## src/rtl/instr_fetch_seq_if.sv

```systemverilog
// Instruction-memory request/response bus between the fetch sequencer and memory.
interface instr_fetch_seq_if;
   logic        imem_req;
   logic [63:0] imem_addr;
   logic [31:0] imem_rdata;
   logic        imem_valid;

   modport master (
      output imem_req,
      output imem_addr,
      input  imem_rdata,
      input  imem_valid
   );

   modport slave (
      input  imem_req,
      input  imem_addr,
      output imem_rdata,
      output imem_valid
   );
endinterface

```

## src/rtl/instr_fetch_seq.sv

```systemverilog
// Fetch/execute sequencer for a single-cycle datapath: fetches one instruction at a
// time, presents it for one cycle, then advances the PC (sequential or branch).
module instr_fetch_seq #(
   parameter logic [63:0] RESET_PC = 64'h0,
   parameter int unsigned TIMEOUT  = 16
) (
   input  logic               clk,
   input  logic               rst,
   input  logic               start,
   instr_fetch_seq_if.master  imem,
   output logic [31:0]        instr,
   output logic               instr_valid,
   input  logic               branch_taken,
   input  logic [63:0]        branch_target,
   output logic [63:0]        pc,
   output logic               halted,
   output logic               err,
   output logic [31:0]        retired
);

   typedef enum logic [2:0] {IDLE, FETCH, EXEC, HALT, ERROR} state_t;

   localparam logic [31:0] NOP    = 32'h0000_0013;
   localparam logic [31:0] ECALL  = 32'h0000_0073;
   localparam logic [31:0] EBREAK = 32'h0010_0073;
   // Last count value before the TIMEOUT-th response-less FETCH cycle.
   localparam logic [7:0]  TCNT_LAST = 8'(TIMEOUT - 1);

   state_t      state_q, state_d;
   logic [63:0] pc_q, pc_d;
   logic [31:0] instr_q, instr_d;
   logic        instr_valid_q, instr_valid_d;
   logic        req_q, req_d;
   logic        halted_q, halted_d;
   logic        err_q, err_d;
   logic [31:0] retired_q, retired_d;
   logic [7:0]  tcnt_q, tcnt_d;

   // Next-state and next-output decode; every register holds unless a transition says otherwise.
   always_comb begin
      state_d       = state_q;
      pc_d          = pc_q;
      instr_d       = instr_q;
      instr_valid_d = 1'b0;
      req_d         = req_q;
      halted_d      = halted_q;
      err_d         = err_q;
      retired_d     = retired_q;
      tcnt_d        = tcnt_q;

      unique case (state_q)
         IDLE, HALT, ERROR: begin
            if (start) begin
               state_d   = FETCH;
               pc_d      = RESET_PC;
               retired_d = 32'h0;
               tcnt_d    = 8'h0;
               req_d     = 1'b1;
               halted_d  = 1'b0;
               err_d     = 1'b0;
            end
         end
         FETCH: begin
            if (imem.imem_valid) begin
               // A response in the last allowed cycle still wins over the timeout.
               state_d       = EXEC;
               instr_d       = imem.imem_rdata;
               instr_valid_d = 1'b1;
               req_d         = 1'b0;
            end else if (tcnt_q == TCNT_LAST) begin
               state_d = ERROR;
               req_d   = 1'b0;
               err_d   = 1'b1;
            end else begin
               tcnt_d = tcnt_q + 8'h1;
            end
         end
         EXEC: begin
            retired_d = retired_q + 32'h1;
            pc_d      = branch_taken ? {branch_target[63:1], 1'b0} : pc_q + 64'd4;
            if (instr_q == ECALL || instr_q == EBREAK) begin
               state_d  = HALT;
               halted_d = 1'b1;
            end else begin
               state_d = FETCH;
               req_d   = 1'b1;
               tcnt_d  = 8'h0;
            end
         end
         default: begin
            state_d = IDLE;
            req_d   = 1'b0;
         end
      endcase
   end

   // State and registered outputs; reset abandons any outstanding fetch.
   always_ff @(posedge clk or posedge rst) begin
      if (rst) begin
         state_q       <= IDLE;
         pc_q          <= RESET_PC;
         instr_q       <= NOP;
         instr_valid_q <= 1'b0;
         req_q         <= 1'b0;
         halted_q      <= 1'b0;
         err_q         <= 1'b0;
         retired_q     <= 32'h0;
         tcnt_q        <= 8'h0;
      end else begin
         state_q       <= state_d;
         pc_q          <= pc_d;
         instr_q       <= instr_d;
         instr_valid_q <= instr_valid_d;
         req_q         <= req_d;
         halted_q      <= halted_d;
         err_q         <= err_d;
         retired_q     <= retired_d;
         tcnt_q        <= tcnt_d;
      end
   end

   assign imem.imem_req  = req_q;
   assign imem.imem_addr = pc_q;
   assign pc             = pc_q;
   assign instr          = instr_q;
   assign instr_valid    = instr_valid_q;
   assign halted         = halted_q;
   assign err            = err_q;
   assign retired        = retired_q;

endmodule

```

## src/flat_wrapper.sv

```systemverilog
// flat-port wrapper written by rule: the top's interface ports become plain ports
module instr_fetch_seq_flat 
#(
   parameter logic [63:0] RESET_PC = 64'h0,
   parameter int unsigned TIMEOUT  = 16
)
  (clk, rst, start, instr, instr_valid, branch_taken, branch_target, pc, halted, err, retired, imem_imem_req, imem_imem_addr, imem_imem_rdata, imem_imem_valid);
  instr_fetch_seq_if imem_i ();
  input  logic clk;
  input  logic rst;
  input  logic start;
  output logic [31:0] instr;
  output logic instr_valid;
  input  logic branch_taken;
  input  logic [63:0] branch_target;
  output logic [63:0] pc;
  output logic halted;
  output logic err;
  output logic [31:0] retired;
  output wire logic [$bits(imem_i.imem_req)-1:0] imem_imem_req;
  output wire logic [$bits(imem_i.imem_addr)-1:0] imem_imem_addr;
  input wire logic [$bits(imem_i.imem_rdata)-1:0] imem_imem_rdata;
  input wire logic [$bits(imem_i.imem_valid)-1:0] imem_imem_valid;
  assign imem_imem_req = imem_i.imem_req;
  assign imem_imem_addr = imem_i.imem_addr;
  assign imem_i.imem_rdata = imem_imem_rdata;
  assign imem_i.imem_valid = imem_imem_valid;
  instr_fetch_seq #(.RESET_PC(RESET_PC), .TIMEOUT(TIMEOUT)) u_core (.clk(clk), .rst(rst), .start(start), .imem(imem_i), .instr(instr), .instr_valid(instr_valid), .branch_taken(branch_taken), .branch_target(branch_target), .pc(pc), .halted(halted), .err(err), .retired(retired));
endmodule
```

## config.mk

```make
export PLATFORM = asap7
export DESIGN_NAME = instr_fetch_seq_flat
export DESIGN_NICKNAME = d
export VERILOG_FILES = /design/src/rtl/instr_fetch_seq_if.sv /design/src/rtl/instr_fetch_seq.sv /design/src/flat_wrapper.sv
export SDC_FILE = /design/constraint.sdc
export NUM_CORES = 1
export LEC_CHECK = 0
export BUFFER_PORTS_ARGS = -buffer_cell BUFx4_ASAP7_75t_R
export CELL_PAD_IN_SITES_DETAIL_PLACEMENT = 0
export CELL_PAD_IN_SITES_GLOBAL_PLACEMENT = 1
export CORE_MARGIN = 1
export CORE_UTILIZATION = 44
export CORNER = BC
export CTS_CLUSTER_DIAMETER = 40
export DETAILED_ROUTE_END_ITERATION = 7
export GPL_TIMING_DRIVEN = 1
export PLACE_DENSITY = 0.9
export SLEW_MARGIN = 40
export SYNTH_ARGS = -nofsm -noshare
export SYNTH_HDL_FRONTEND = slang
export SYNTH_SLANG_ARGS = --single-unit
```

## constraint.sdc

```tcl
# times in ps, capacitances in fF
create_clock -name clk -period 760 [get_ports clk]
set_clock_uncertainty 20 [all_clocks]
set_input_delay 76 -clock clk [delete_from_list [all_inputs] [get_ports clk]]
set_output_delay 76 -clock clk [all_outputs]
set_load 10 [all_outputs]
```

---- Yosys cells after proc, flatten, opt, wreduce, memory -nomap -nowiden ----
Cells that the tools add are included.
storage, ports and cells
  ROM bits ................................ 0
  logic and storage cells ................. 67
  memory bits (writable) .................. 0
  bits in registers ....................... 143
  output and inout bits ................... 196
  memories ................................ 0
  bits in latches ......................... 0
  input port bits ......................... 101
cells by class
  equal/unequal tests ..................... 14
  bitwise operators ....................... 0
  add/subtract/negate cells ............... 3
  $lt $le $gt $ge ......................... 0
  muxes and demuxes ....................... 28
  reduce and logical (&&, ||, !) cells .... 13
  multipliers ............................. 0
  divide/modulo/power cells ............... 0
  shifts and indexed selects .............. 0
operator list
  operator                                               count
  two-way mux 64 bit                                     2
  one-hot mux 64 bit (2 select lines)                    1
  adder 64 x 3 -> 64 bit, second input constant          1
  one-hot mux 32 bit (2 select lines)                    1
  adder 32 x 1 -> 32 bit, second input constant          1
  equality test 32 x 21 -> 1 bit, second input constant  1
  equality test 32 x 7 -> 1 bit, second input constant   1
  two-way mux 32 bit                                     1
  two-way mux 8 bit                                      4
  one-hot mux 8 bit (3 select lines)                     1
  two-way mux 1 bit                                      10
  two-way mux 3 bit                                      3
  one-hot mux 3 bit (3 select lines)                     1
  adder 8 x 1 -> 8 bit, second input constant            1
  equality test 8 x 4 -> 1 bit, second input constant    1
  inequality test 2 bit, second input constant           4
  equality test 3 x 2 -> 1 bit, second input constant    2
  AND reduction 2 bit                                    3
  AND reduction 3 bit                                    2
  AND reduction 5 bit                                    1
  inequality test 2 x 1 -> 1 bit, second input constant  2
  one-hot mux 1 bit (2 select lines)                     2
  AND reduction 4 bit                                    1
  nonzero test 2 bit                                     2
  9 further kinds                                        9

---- Depth between registers and ports, before layout ----
Gate-level depths: netlist (run 1).
  word-level depth ........................ 4
  gate-level depth with buffers ........... 9
  depth with buffers taken out ............ 8

---- Worst setup path before layout (run 1) ----
Ideal clock, no wire load.
  path type ............................... register to register
  from .................................... reg u_core.pc_q[2] (netlist: u_core.imem.imem_addr[2])
  to ...................................... reg u_core.pc_q[44] (netlist: u_core.imem.imem_addr[44])
  period minus slack after synthesis ...... 287.6 ps
  cell stages (with the launch flop) ...... 9
  data arrival time ....................... 252.7 ps
  slack ................................... 472.4 ps
  path buffers ............................ 2
  path through ............................ DFFASRHQNx1 > OR4x1 > OR5x1 > OR3x1 > BUFx6f > BUFx6f > NOR2x1 > AND5x1 > AO211x2
on the way
  cells in the longest elaborated chain, start to end .. 3
RTL lines
  what                                 RTL line                RTL
  start, declared                      instr_fetch_seq.sv:30   logic [63:0] pc_q, pc_d;
  start signal, assigned               instr_fetch_seq.sv:111  pc_q <= pc_d;
  adder 64 x 3 -> 64 bit               instr_fetch_seq.sv:80   pc_d = branch_taken ? {branch_target[63:1], 1'b0} : pc_q + 64'd4;
  two-way mux 64 bit                   instr_fetch_seq.sv:80
  one-hot mux 64 bit (2 select lines)  instr_fetch_seq.sv:51   unique case (state_q)
Every way passes these cells.
A chain may end at the register's enable or synchronous reset.

---- Final worst setup path (run 1) ----
  from .................................... reg u_core.state_q[1]
  to ...................................... reg u_core.pc_q[59] (netlist: u_core.imem.imem_addr[59])
on the way
  cells in the longest elaborated chain, start to end .. 4
  elaborated cells between the ends (all ways) .. 9
  classes of those cells .................. eq/ne (4); mux (1); reduce/logical (4)
RTL lines
  what                                                                                 RTL line                RTL
  start, declared                                                                      instr_fetch_seq.sv:29   state_t state_q, state_d;
  start signal, assigned                                                               instr_fetch_seq.sv:110  state_q <= state_d;
  equality test 3 x 2 -> 1 bit, or another cell as far along                           instr_fetch_seq.sv:51
  OR reduction 3 bit                                                                   instr_fetch_seq.sv:51
  inequality test 2 bit (no source line) / nonzero test 2 bit (equally long branches)  n/a
  AND reduction 2 bit (no source line)                                                 n/a
Parallel ways exist; a longest one is shown, timed or not.

==> metrics.csv, run 1 <==
metric;value;unit
f_max;2530;MHz
H-tree depth;4;
worst vdd ir;8340;µV
status;finished, final reports clean;
Cell Area, Placed;159;µm²
total power;2150;µW
crit share post-route;51.9;%
Setup CP Type;flop to flop;
Reg clk slew, reported paths;12;ps
syn avg cell area;0.129;µm²
GRT busiest layer;M2;
gr usage total;10.7;%
M2 GRT Util;23.4;%
R2R setup slack;365;ps
Post-Synthesis Cells;988;
Setup Buffers After CTS;0;
die height;19.0;µm
Resize count post-CTS;0;
# IOs;297;
DIE AREA;363;µm²
final wirelength;3290;µm
Final Cell Area;167;µm²
vias in the first global route;9893;
mean routed wirelength per cell;2.23;µm
clk root buf;BUFx4;
Reg area;53.8;µm²
Critical Path Max Stage Delay;91;ps
P&R area growth vs syn;30.8;%
Crit path arrival time;432;ps
Ys Warns;1;
Placer Congestion;0.569;
M3 usage;21.1;%
layout cell share with drive strength beyond 1;36.3;%
max_cap viols;0;
final hold vios;0;
Residual DRC;0;
post-DP HPWL;2370;µm
Final min period;395;ps
Max-Slew Margin vs Limit;43.9;%
Setup Total Neg Slack;0;ps
critical-path cell list;INVx1 -> AND3x1 -> OAI21x1 -> BUFx3 -> OR3x1 -> OA211x2 -> AO221x1;
via count;10800;
post-synthesis sequential area ratio;42.1;%
Final Max Tran Viols;0;
first-pass GRT wire length;5020;µm
RSZ-0062 raised after global routing;false;
CP max stage cell;AND3x1;
CTS tree;done;
# port buffers;293;
fill cell count;1576;
# clock sinks;142;
Num CTS Buffers;17;
Mapped Area;128;µm²
post-synth cell types;34;
CP Launch Type;flop;
Slew @ Worst Pin;180;ps
Die W;19.0;µm
M4 usage in global routing;4.03;%
Post-CTS Hold Buffers;0;
Crit. End Element;flop;
P per Cell Area;12800;nW/µm²
Clock Path Buffers;2;
DRT iter0 DRCs;247;
Vias/cell;7.29;
GR Overflow Total;0;
n_diodes;0;
Yosys reg bits;142;
final setup fails;0;
row count;62;
First-pass DRT Iterations;4;
CORE AREA;285;µm²
largest net degree at the start of global routing;84;
Pleak;0.0890;µW
Final ANT Viol Nets;0;
Hold WC Path Type;primary input to asynchronous set/reset pin;
Skew-Pair Late Insertion Delay;65;ps
area of the multi-input gates;58.5;µm²
nets;1441;
Max FO, Critical Path;36;
required time of the worst setup path;797;ps
Initial Util;44.9;%
synthesized netlist by cell type (all sizes together):
cell type  instances  area share, %
OAI22              3           0.34
AOI211             4           0.55
AO211              2           0.37
AO21              97            6.6
OR2               49            3.4
NAND3              3           0.38
NOR2              40            2.7
AO221             19            2.2
OR5               12            1.1
AO31               1           0.18
XNOR2              8            1.0
AOI22              3           0.34
AND5               6           0.55
AND4              22            1.8
AOI21              8           0.73
AND3              38            2.6
OAI21             16            1.5
TIEHI              1          0.034
DFFASRHQN        142             42
AND2              20            1.4
BUF              112            6.5
AO22               8           0.82
TIELO              1          0.034
OA21              51            4.1
AO222              7           0.96
AO32              23            2.1
NAND2             16            1.1
OR4               46            3.7
OA211             16            1.5
OR3               44            3.0
NOR3               7           0.88
INV              163            5.6
sequential cells by signal, indices dropped and copies added, names as in the netlist:
signal                 cells
u_core.imem.imem_addr     63
u_core.instr              32
u_core.retired            32
u_core.tcnt_q              8
u_core.state_q             3
u_core.err                 1
u_core.halted              1
u_core.imem.imem_req       1
u_core.instr_valid         1
worst max-delay path: cells and delay by family (launching register included):
kind / cells / cell delay [ps]
AO/OA/AOI/OAI: 3 / 104
buffers and inverters: 2 / 71
flip-flops: 1 / 65
AND/OR/NAND/NOR: 2 / 119
per-stage QoR:
step	util [%]	instances	worst slack (ps)	hold slack, ps
after floorplan	-	1130	293	20.1
after global placement	56.0	1437	283	22.4
after detailed placement	56.0	1437	285	23.2
after CTS	58.0	1469	282	7.60
after global routing	58.7	1477	356	3.47
final	58.7	1477	365	7.06
placed cells by master, fill, tap and decap left out, types with 4 or more instances in the layout:
cell	synthesis	routed
AND4x1	22	22
BUFx16f	0	4
AO21x1	97	97
AO22x1	8	8
AND2x2	20	20
OR5x1	12	12
OA211x2	16	16
AOI211x1	4	4
OR2x2	49	49
OA21x2	51	51
TIEHIx1	1	142
BUFx10	0	16
OR4x1	46	46
INVx1	163	162
AO32x1	23	23
AOI21x1	8	8
BUFx4	0	294
AO221x1	19	19
NAND2x1	16	15
AO222x2	7	7
OR3x1	44	44
DFFASRHQNx1	142	142
INVx5	0	6
AND5x1	6	6
XNOR2x2	8	8
OAI21x1	16	16
BUFx6f	2	4
INVx3	0	4
NOR2x1	40	40
NOR3x1	7	7
AND3x1	38	38
where the power goes:
group          switching, µW  total, µW  internal [µW]  leakage, µW
Sequential               101        484            383       0.0154
Clock                    130        290            160      0.00476
Combinational            875       1370            497       0.0689
cell families after synthesis:
family          synth area share, %
other cells                  0.0685
compound gates                 22.2
simple gates                   22.5
flops                          42.1
buf+inv                        12.1
xor+xnor                       1.00
layer usage:
layer  share of wire, %  up-vias  wire [µm]
M2                   35     5824       1170
M4                   11      220        357
M7                    0        -          0
M6                    0        0          0
M3                   47      786       1560
M5                  6.3        0        206
M1                    -     3940          -
final cells by class:
type / count / area share, %
inverter: 163 / 4.28
tap: 124 / 2.16
timing repair buffer: 303 / 19.1
clock inverter: 12 / 1.09
clock buffer: 20 / 2.40
tie: 144 / 3.77
multi-input combinational: 569 / 35.0
sequential: 142 / 32.2
path summary, 6_finish.rpt:
kind,depth (start not counted),end,from
worst max-delay path,7,u_core.imem.imem_addr[59],u_core.state_q[1]
worst min-delay path,2,u_core.instr[6],rst
worst max register to register,7,u_core.imem.imem_addr[59],u_core.state_q[1]
worst min register to register,1,u_core.tcnt_q[3],u_core.tcnt_q[3]
max in group asynchronous,3,u_core.instr[0],rst
min in group clk,3,u_core.imem.imem_addr[27],branch_target[27]
Power figures use the tool's default switching activity.
==> run 2: changes to the inputs <==
- CORE_UTILIZATION: 44 -> 41
- PLACE_DENSITY: 0.9 -> 0.85
- clock period: 760 -> 410 ps (I/O delays scaled with it)
==> metrics.csv, run 2 (synthesis gave the netlist of run 1 again) <==
metric;value;unit;change
Reg clk slew, reported paths;14;ps;about the same
Slew @ Worst Pin;141;ps;-38.2 ps
# port buffers;293;;unchanged
n_diodes;0;;unchanged
via count;11900;;+10%
layout cell share with drive strength beyond 1;46.0;%;+9.7 points
final hold vios;0;;unchanged
Hold WC Path Type;primary input to flop;;
final setup fails;0;;unchanged
Final min period;340;ps;-54.5 ps
M3 usage;21.7;%;+0.66 points
CORE AREA;309;µm²;+8.5%
Residual DRC;0;;unchanged
Die W;19.7;µm;+3.2%
M4 usage in global routing;3.55;%;-0.48 points
GRT busiest layer;M2;;
RSZ-0062 raised after global routing;false;;
P&R area growth vs syn;44.3;%;
f_max;2940;MHz;+16%
crit share post-route;83.0;%;+31 points
Clock Path Buffers;2;;unchanged
R2R setup slack;70;ps;-296 ps
Cell Area, Placed;161;µm²;+0.97%
DRT iter0 DRCs;235;;-4.9%
Crit. End Element;flop;;
clk root buf;BUFx4;;
commonest non-fill, non-tap cell in the layout;BUFx4;;
final wirelength;3500;µm;+6.4%
post-DP HPWL;2440;µm;+3.0%
Comb power frac;64.9;%;+0.9 points
Setup CP Type;flop to flop;;
Num CTS Buffers;17;;unchanged
First-pass DRT Iterations;4;;unchanged
CTS tree;done;;
nets;1688;;+17%
Final ANT Viol Nets;0;;unchanged
P per Cell Area;22400;nW/µm²;+74%
hold depth;5;;
Crit path arrival time;377;ps;-54 ps
max reg flops;63;;unchanged
hold endpoint;u_core.imem.imem_addr[57];;
first-pass GRT wire length;5450;µm;+8.5%
GR Overflow Total;0;;unchanged
clock power share;13.4;%;about the same
Skew-Pair Late Insertion Delay;65;ps;about the same
vias in the first global route;11200;;+13%
cell internal pwr;2060;µW;+98%
Reg2Reg Depth;6;;-1
CP Launch Type;flop;;
largest net degree at the start of global routing;76;;-9.5%
Final Cell Area;184;µm²;+10%
Worst R2R Start;u_core.imem.imem_addr[2];;
Reg-to-Reg End;u_core.imem.imem_addr[59];;
most frequent cells in the layout;294 x BUFx4, 238 x BUFx2, 162 x INVx1;;
Resize count post-CTS;0;;unchanged
Placer Congestion;0.562;;-1.2%
Final Max Tran Viols;0;;unchanged
P_sw;2060;µW;+87%
Max FO, Critical Path;24;;-33%
Hold Crit Start;branch_target[57];;
M2 GRT Util;24.5;%;+1.1 points
H-tree depth;4;;unchanged
Initial Util;41.4;%;-3.5 points
Pleak;0.0998;µW;+12%
required time of the worst setup path;447;ps;-350 ps
Vias/cell;6.88;;-5.7%
sequential power share;21.7;%;-0.8 points
fill cell count;1584;;+0.51%
mean routed wirelength per cell;2.02;µm;-9.1%
die height;19.7;µm;+3.2%
DIE AREA;386;µm²;+6.5%
switching share of power;50.1;%;-1.5 points
worst vdd ir;7520;µV;-9.9%
# clock sinks;142;;unchanged
status;finished, final reports clean;;
Setup Total Neg Slack;0;ps;unchanged
gr usage total;10.9;%;+0.18 points
max_cap viols;0;;unchanged
Max-Slew Margin vs Limit;55.9;%;+12 points
# IOs;297;;unchanged
row count;65;;+4.8%
[run 2: changes by cell type in the layout (fill, tap and decap cells not counted), sizes merged]
cell,previous run,this run
BUF,323,574
INV,172,170
CKINVDC,3,0
[run 2: cell type report]
cell class,count,area (µm²),share of cell area [%]
clock buffers,24,4.77,2.59
clock inverters,7,0.583,0.316
inverters,163,7.16,3.88
multi-input cells,569,58.4,31.7
flip-flops and latches,142,53.8,29.2
well taps,130,3.79,2.06
tie cells,144,6.30,3.42
repair buffers,550,49.5,26.9
[run 2: worst max path at each step]
stage	cells after the start	from	slack, ps	endpoint
finish	6	u_core.imem.imem_addr[2]	70	u_core.imem.imem_addr[59]
global route	6	u_core.imem.imem_addr[2]	65	u_core.imem.imem_addr[59]
CTS	6	u_core.imem.imem_addr[2]	74	u_core.imem.imem_addr[59]
detailed placement	6	u_core.imem.imem_addr[2]	82	u_core.imem.imem_addr[59]
global placement	6	u_core.imem.imem_addr[2]	84	u_core.imem.imem_addr[59]
floorplan	8	u_core.imem.imem_addr[2]	122	u_core.imem.imem_addr[44]
[run 2: metal layers]
metal | up-vias | wire length, µm
M1 | 4433 | -
M2 | 6414 | 1290
M3 | 837 | 1680
M4 | 206 | 356
M5 | 0 | 177
M6 | 0 | 0
M7 | - | 0
[run 2: per-stage QoR]
step / cells / utilization, % / hold slack [ps] / total power, µW / setup WS [ps]
2_1_floorplan: 1130 / - / 20.1 / 2880 / 122
3_3_place_gp: 1458 / 52.1 / 22.8 / 3440 / 84.1
3_5_place_dp: 1458 / 52.1 / 23.6 / 3450 / 81.6
4_1_cts: 1714 / 59.1 / 0.0750 / 4130 / 74.0
5_1_grt: 1729 / 59.7 / 0.0780 / 4230 / 64.8
6_report: 1729 / 59.7 / 2.69 / 4120 / 69.7
[run 2: timing repair]
item                       in CTS  in global routing
setup endpoints to repair       0                  0
hold buffers                  225                 13
setup buffers                   0                  0
hold endpoints to repair       99                 51
[run 2: power groups by stage]
stage	registers (µW)	clock network, µW	logic, µW
after floorplan	868	0	2010
after global placement	900	0	2540
after detailed placement	901	0	2540
after CTS	894	559	2670
after global routing	909	573	2750
final	895	552	2680
[run 2: worst max-delay path, cell delays in order, from the launching register on]
cell and delay (ps):
DFFASRHQNx1 56, OR4x1 39, OR5x1 40, OR3x1 63
OR4x1 52, OA211x2 25, AO221x1 22
==> run 3: changes to the inputs <==
- clock period: 410 -> 335 ps (I/O delays scaled with it)
==> metrics.csv, run 3 (synthesis gave the netlist of run 1 again) <==
metric;value;unit;change
First-pass DRT Iterations;6;;+2
P&R area growth vs syn;45.5;%;
Cell Area, Placed;162;µm²;+0.54%
Reg area;53.8;µm²;unchanged
Vias/cell;6.85;;-0.42%
max_cap viols;0;;unchanged
Die W;19.7;µm;unchanged
total power;5060;µW;+23%
DIE AREA;386;µm²;unchanged
Crit path arrival time;355;ps;-22 ps
DRT iter0 DRCs;269;;+14%
largest net degree at the start of global routing;68;;-11%
GR Overflow Total;0;;unchanged
nets;1715;;+1.6%
crit share post-route;94.9;%;+12 points
CP Launch Type;flop;;
Residual DRC;0;;unchanged
Pleak;0.101;µW;+0.89%
placed insts;1466;;+0.55%
Setup CP Type;flop to flop;;
Num CTS Buffers;17;;unchanged
failing checks;negative hold slack;;
Setup Total Neg Slack;0;ps;unchanged
# clock sinks;142;;unchanged
# port buffers;293;;unchanged
Hold WS;-2.37;ps;-5.06 ps
via count;12000;;+1.1%
Final min period;318;ps;-22.4 ps
CTS tree;done;;
first-pass GRT wire length;5540;µm;+1.7%
Skew-Pair Late Insertion Delay;64;ps;about the same
crit path from;u_core.imem.imem_addr[2];;
fin util;60.2;%;+0.49 points
gr usage total;11.0;%;+0.077 points
required time of the worst setup path;372;ps;-75 ps
# IOs;297;;unchanged
Clock Path Buffers;2;;unchanged
n_diodes;0;;unchanged
Max FO, Critical Path;27;;+13%
row count;65;;unchanged
H-tree depth;4;;unchanged
fill cell count;1674;;+5.7%
CORE AREA;309;µm²;unchanged
f_max;3150;MHz;+7.0%
Placer Congestion;0.566;;+0.82%
clk root buf;BUFx4;;
die height;19.7;µm;unchanged
most frequent cells in the layout;294 x BUFx4, 261 x BUFx2, 162 x INVx1;;
vias in the first global route;11400;;+1.8%
Finished Layout Cells;1756;;+1.6%
mean routed wirelength per cell;2.02;µm;-0.19%
Final Max Tran Viols;0;;unchanged
worst vdd ir;8880;µV;+18%
Reg clk slew, reported paths;14;ps;about the same
area of the multi-input gates;58.5;µm²;+0.22%
layout cell share with drive strength beyond 1;47.0;%;+0.96 points
RSZ-0062 raised after global routing;false;;
Slew @ Worst Pin;172;ps;+30.7 ps
Max-Slew Margin vs Limit;46.3;%;-9.6 points
Worst R2R Start;u_core.imem.imem_addr[2];;
Hold WC Path Type;primary input to asynchronous set/reset pin;;
P per Cell Area;27200;nW/µm²;+22%
Crit. End Element;flop;;
Initial Util;41.4;%;unchanged
final wirelength;3550;µm;+1.4%
commonest non-fill, non-tap cell in the layout;BUFx4;;
final hold vios;3;;+3
status;finished with violations;;
Final ANT Viol Nets;0;;unchanged
post-DP HPWL;2500;µm;+2.4%
final setup fails;0;;unchanged
max reg flops;63;;unchanged
Final Cell Area;186;µm²;+0.82%
-- run 3: cell types whose count changed in the layout (fill, tap and decap cells not counted), moves of 3 or more --
cell    change
BUFx2      +23
BUFx3       +5
INVx5       +5
BUFx8       -4
BUFx6f      +3
INVx4       -3
-- run 3: area by class of cell --
type | count | share of cell area, %
tap | 130 | 2.04
multi-input combinational | 569 | 31.5
timing repair buffer | 577 | 27.6
sequential | 142 | 29.0
clock buffer | 20 | 2.02
clock inverter | 11 | 0.659
tie | 144 | 3.39
inverter | 163 | 3.85
-- run 3: final timing paths --
| check | end | slack (ps) | cells past startpoint |
|---|---|---|---|
| setup / recovery | u_core.imem.imem_addr[59] | 17 | 8 |
| hold / removal | u_core.instr[5] | -2 | 3 |
| setup reg to reg | u_core.imem.imem_addr[59] | 17 | 8 |
| hold reg to reg | u_core.tcnt_q[3] | 23 | 1 |
| max in group asynchronous | u_core.imem.imem_addr[57] | 210 | 4 |
| min in group clk | u_core.imem.imem_addr[15] | 3 | 5 |
-- run 3: per-layer routing --
layer  routed length [µm]  track usage, %
M7                      0               0
M6                      0               0
M5                    164            3.17
M4                    374            3.05
M3                   1740            22.7
M2                   1270            24.6
-- run 3: metrics by stage --
| step | hold WS (ps) | worst slack (ps) |
|---|---|---|
| floorplan | 13.9 | 47.4 |
| global placement | 22.9 | 29.2 |
| detailed placement | 22.8 | 26.5 |
| CTS | 0.194 | 9.72 |
| global route | 0.201 | 6.77 |
| finish | -2.37 | 17.1 |
-- run 3: what timing repair did --
action	in CTS	in global routing
hold buffers	258	1
endpoints found under the hold margin	137	1
setup buffers	0	0
gates resized for setup	0	1
endpoints found under the setup margin	0	1
-- run 3: where the power goes --
group | leakage [µW] | switching [µW] | total, µW | internal [µW]
Combinational | 0.0810 | 2060 | 3350 | 1290
Clock | 0.00430 | 286 | 617 | 331
Sequential | 0.0154 | 221 | 1090 | 869
Total | 0.101 | 2570 | 5060 | 2490
-- run 3: worst max-delay path, cell delays in order, from the launching register on --
cell	delay, ps
DFFASRHQNx1	56
OR4x1	38
OR5x1	39
OR3x1	22
BUFx3	25
OR4x1	40
OA211x2	24
AO221x1	22
BUFx2	13
